[config.mk]
export PLATFORM = ihp-sg13g2
export DESIGN_NAME = series_sum_seq
export DESIGN_NICKNAME = d
export VERILOG_FILES = /design/src/rtl/series_sum_seq.sv
export SDC_FILE = /design/constraint.sdc
export NUM_CORES = 1
export LEC_CHECK = 0
export BUFFER_PORTS_ARGS = -buffer_cell sg13g2_buf_2
export CAP_MARGIN = 0
export CORE_MARGIN = 35
export CORE_UTILIZATION = 32
export DETAILED_ROUTE_END_ITERATION = 12
export GPL_ROUTABILITY_DRIVEN = 0
export SLEW_MARGIN = 20
export SYNTH_ARGS = -nofsm -noshare
export SYNTH_HDL_FRONTEND = slang
export SYNTH_SLANG_ARGS = --single-unit
[constraint.sdc]
create_clock -name clk -period 7.5 [get_ports clk]
set_clock_uncertainty 0.15 [all_clocks]
set_input_delay 0.375 -clock clk [delete_from_list [all_inputs] [get_ports clk]]
set_output_delay 0.375 -clock clk [all_outputs]
set_load 0.03 [all_outputs]
[src/rtl/series_sum_seq.sv]
// rtl/series_sum_seq.sv - multi-cycle series-sum engine, one term per clock, start/done handshake
module series_sum_seq #(
    parameter int NW = 8,
    parameter int SW = 24
) (
    input  logic          clk,
    input  logic          rst_n,
    input  logic          start,
    input  logic [NW-1:0] n,
    input  logic [1:0]    mode,
    output logic          busy,
    output logic          done,
    output logic [SW-1:0] result,
    output logic          ovf
);

    // Term width wide enough for i*i and 2i of an NW+1 bit counter, never narrower than SW
    localparam int FW = 2 * (NW + 2);
    localparam int XW = (FW > SW) ? FW : SW;

    typedef enum logic [1:0] {
        S_IDLE = 2'd0,
        S_RUN  = 2'd1,
        S_DONE = 2'd2
    } state_t;

    state_t        state_q;
    logic [NW-1:0] n_q;
    logic [1:0]    m_q;
    logic [NW:0]   i_q;
    logic [SW-1:0] acc_q;
    logic          acc_ovf_q;
    logic [SW-1:0] result_q;
    logic          ovf_q;

    logic [XW-1:0] i_x;
    logic [XW-1:0] term_x;
    logic [SW-1:0] term;
    logic          term_ovf;
    logic [SW:0]   sum_d;
    logic          more_d;

    // Current term at full width, its truncation to SW bits and the widened accumulate
    always_comb begin
        i_x    = XW'(i_q);
        term_x = '0;
        case (m_q)
            2'b00:   term_x = i_x;
            2'b01:   term_x = i_x * i_x;
            2'b10:   term_x = (i_x << 1) - XW'(1);
            default: term_x = i_x << 1;
        endcase
        term     = term_x[SW-1:0];
        term_ovf = |(term_x >> SW);
        sum_d    = {1'b0, acc_q} + {1'b0, term};
        more_d   = (i_q <= {1'b0, n_q});
    end

    // Control FSM and datapath: capture operands, accumulate terms, publish result
    always_ff @(posedge clk) begin
        if (!rst_n) begin
            state_q   <= S_IDLE;
            n_q       <= '0;
            m_q       <= '0;
            i_q       <= '0;
            acc_q     <= '0;
            acc_ovf_q <= 1'b0;
            result_q  <= '0;
            ovf_q     <= 1'b0;
        end else begin
            case (state_q)
                S_IDLE: begin
                    if (start) begin
                        n_q       <= n;
                        m_q       <= mode;
                        acc_q     <= '0;
                        acc_ovf_q <= 1'b0;
                        i_q       <= (NW+1)'(1);
                        state_q   <= S_RUN;
                    end
                end
                S_RUN: begin
                    if (more_d) begin
                        acc_q     <= sum_d[SW-1:0];
                        acc_ovf_q <= acc_ovf_q | sum_d[SW] | term_ovf;
                        i_q       <= i_q + (NW+1)'(1);
                    end else begin
                        result_q  <= acc_q;
                        ovf_q     <= acc_ovf_q;
                        state_q   <= S_DONE;
                    end
                end
                S_DONE: begin
                    state_q <= S_IDLE;
                end
                default: begin
                    state_q <= S_IDLE;
                end
            endcase
        end
    end

    assign busy   = (state_q != S_IDLE);
    assign done   = (state_q == S_DONE);
    assign result = result_q;
    assign ovf    = ovf_q;

endmodule
==> qor.yml <==
fp.dieW_um: 275
grt_usage: 0.0551
status: "finished, violations left"
pin_count: 40
hold_viol_final: 0
clk_pin_slew_ns: 0.03
grt_pass1_wl_mm: 51.2
synth_top_cell_area_share: 0.259
ctsResizeCount: 0
cts_sinks: 71
reg2reg_slack_ns: 2.88
metal4_length_mm: 1.62
path_class: "reg2reg"
syn_inst: 1112
cts-root-buf: "buf_8"
p_leak_nw: 1680
ys.flop_type: "dfrbpq_1"
layout-drive-gt1-share: 0.0576
timing.rr.start: "i_q[0]$_SDFFE_PN0P_"
htreeDepth: 4
antennaDiodeCount: 0
syn-cell-area_sq_um: 13400
rows: 53
p_per_area_nw_per_um2: 76.0
ys_seq_elements: 71
postSynthAreaPerCell_sq_um: 12.1
path_max_fanout: 8
port_buffers: 39
overflow: 0
switching_share: 0.210
hold_buffers: 0
final_antenna_net_count: 0
fin_util: 0.361
drtIter0Drc: 547
ys_seq_area_frac: 0.259
drc: 0
fin_ws_ns: 2.88
grt_max_degree: 17
fmax_mhz: 216
worst_pin_slew_ns: 0.443
drv_fanout: 1
yosysUniqueCellTypes: 38
most-common-layout-cells: "o21ai_1, nand2_1, nor2_1"
yosysTopAreaCell: "dfrbpq_1"
placed_cells: 1206
worstPathArrival_ns: 4.65
p_int_uw: 888
setup_tns_ns: 0
clk_latency_ns: 0.30
clkPwrFrac: 0.420
cp-end-kind: "flip-flop"
fin_crit_ns: 4.62
power.sequential.fraction: 0.471
setup_violations: 0
wire_per_inst_um: 25.7
combPwrFrac: 0.108
max_cap_viol_count: 0
dp_hpwl_mm: 25.2
dr.pass1.iters: 5
worstPathRequired_ns: 7.53
holdWs_ns: 0.157
ir_drop_mv: 1.82
antenna_found_initial: 0
startpoint_type: "flip-flop"
violations: "max-fanout violations"
n_tap_cell: 0
drt-metal2-wl_mm: 16.4
layout.cells.non_filler: 1232
die_area_sq_um: 75500
viasPerCell: 6.59
hp-class: "reg2reg"
cts_tree: "built"
critical_path.endpoint: "acc_q[23]$_SDFFE_PN0P_"
rr_worst_depth: 23
synth.area.top_cells: "dfrbpq_1, o21ai_1, a21oi_1"
post-place-ws_ns: 3.00
postCtsSetupRepairBufs: 0
wl_mm: 31.7
min_path_cells: 2
rsz0062_at_grt: "false"
core_sq_um: 41000
relSlewSlack: 0.823
numCtsBuffers: 17
start_util: 0.328
power_switching_uw: 236
grt_pass1_vias: 7951
yosysWarnings: 1
clockBufferDepth: 2
metal3WireLength_mm: 13.5
setup.worst_path.start: "i_q[0]$_SDFFE_PN0P_"
maxSlewViolCount: 0
r2r_end: "acc_q[23]$_SDFFE_PN0P_"
finalCritPeriodShare: 0.616
vias: 8118
final_nets: 1238
mostFrequentLayoutCell: "o21ai_1"
syn_to_final_growth_pct: 10.3
die_height_um: 275
[state kept, by name (all words and copies together), names as in the netlist]
signal,flops
ovf,1
state_q,2
acc_ovf_q,1
i_q,9
m_q,2
acc_q,24
result,24
n_q,8
[through the flow]
| stage | total power [mW] | instance area [sq um] |
|---|---|---|
| floorplan | 0.628 | 13900 |
| global placement | 0.653 | 14000 |
| detailed placement | 0.654 | 14000 |
| CTS | 1.13 | 14800 |
| global route | 1.16 | 14800 |
| finish | 1.13 | 14800 |
[synthesized netlist by cell type (all sizes together), types with 3 or more instances]
| cell type | instances |
|---|---|
| dfrbpq | 71 |
| and4 | 9 |
| xnor2 | 41 |
| nand4 | 20 |
| and2 | 41 |
| nand3 | 39 |
| a21o | 29 |
| a21oi | 110 |
| and3 | 9 |
| nor4 | 12 |
| a22oi | 44 |
| o21ai | 126 |
| nor2b | 21 |
| or2 | 17 |
| a221oi | 28 |
| or4 | 3 |
| inv | 36 |
| or3 | 7 |
| nand2b | 27 |
| mux2 | 19 |
| buf | 110 |
| nand3b | 11 |
| nor3 | 37 |
| nand2 | 125 |
| xor2 | 10 |
| nor2 | 109 |
[cell families after synthesis]
| logic type | Yosys count | share of synthesized area |
|---|---|---|
| AO/OA/AOI/OAI | 337 | 0.254 |
| XOR/XNOR | 51 | 0.0551 |
| buffers and inverters | 146 | 0.0874 |
| flip-flops | 71 | 0.259 |
| multiplexers | 19 | 0.0257 |
| other | 1 | 0.000541 |
| AND/OR/NAND/NOR | 487 | 0.318 |
[critical path, stage by stage (launching register included)]
cell and delay [ns]:
dfrbpq_1 0.24, buf_1 0.18, buf_1 0.19, buf_1 0.19, buf_1 0.22, nand2_2 0.15
xnor2_1 0.18, xnor2_1 0.16, mux2_1 0.20, and4_1 0.14, a221oi_1 0.17, or3_1 0.18
a21oi_1 0.09, a221oi_1 0.23, nor2b_2 0.20, a221oi_1 0.14, a221oi_1 0.28, a221oi_1 0.22
buf_1 0.17, o21ai_1 0.15, nand3_1 0.33, nand4_1 0.14, a21o_1 0.13, nand3_1 0.07
[power by group through the flow]
stage / Combinational [mW] / Clock [mW] / Sequential [mW]
after floorplan: 0.0961 / 0 / 0.532
after global placement: 0.118 / 0 / 0.535
after detailed placement: 0.119 / 0 / 0.535
after CTS: 0.120 / 0.481 / 0.531
after global routing: 0.136 / 0.497 / 0.531
final: 0.122 / 0.473 / 0.531
[area by class of cell]
| class | count | area [sq um] |
|---|---|---|
| repair buffers | 134 | 1040 |
| flip-flops and latches | 71 | 3480 |
| fillers | 2718 | 26200 |
| clock inverters | 9 | 49.0 |
| inverters | 36 | 201 |
| multi-input cells | 894 | 8770 |
| clock buffers | 17 | 749 |
| tie cells | 71 | 515 |
[worst min-delay path by stage]
stage                                       start                       to  slack (ns)
after floorplan            acc_ovf_q$_SDFFE_PN0P_   acc_ovf_q$_SDFFE_PN0P_        0.12
after global placement     acc_ovf_q$_SDFFE_PN0P_   acc_ovf_q$_SDFFE_PN0P_        0.14
after detailed placement  result[11]$_SDFFE_PN0P_  result[11]$_SDFFE_PN0P_        0.15
after CTS                  acc_q[16]$_SDFFE_PN0P_  result[16]$_SDFFE_PN0P_        0.16
after global routing       acc_q[16]$_SDFFE_PN0P_  result[16]$_SDFFE_PN0P_        0.17
final                     result[11]$_SDFFE_PN0P_  result[11]$_SDFFE_PN0P_        0.16
[routing by layer]
metal / share of wire / track usage / vias to the layer above
Metal4: 0.051 / 0.00167 / 10
Metal2: 0.52 / 0.141 / 3718
Metal1: - / - / 4104
Metal5: 0.0032 / 0 / -
Metal3: 0.43 / 0.0838 / 286
Power figures use the tool's default switching activity.
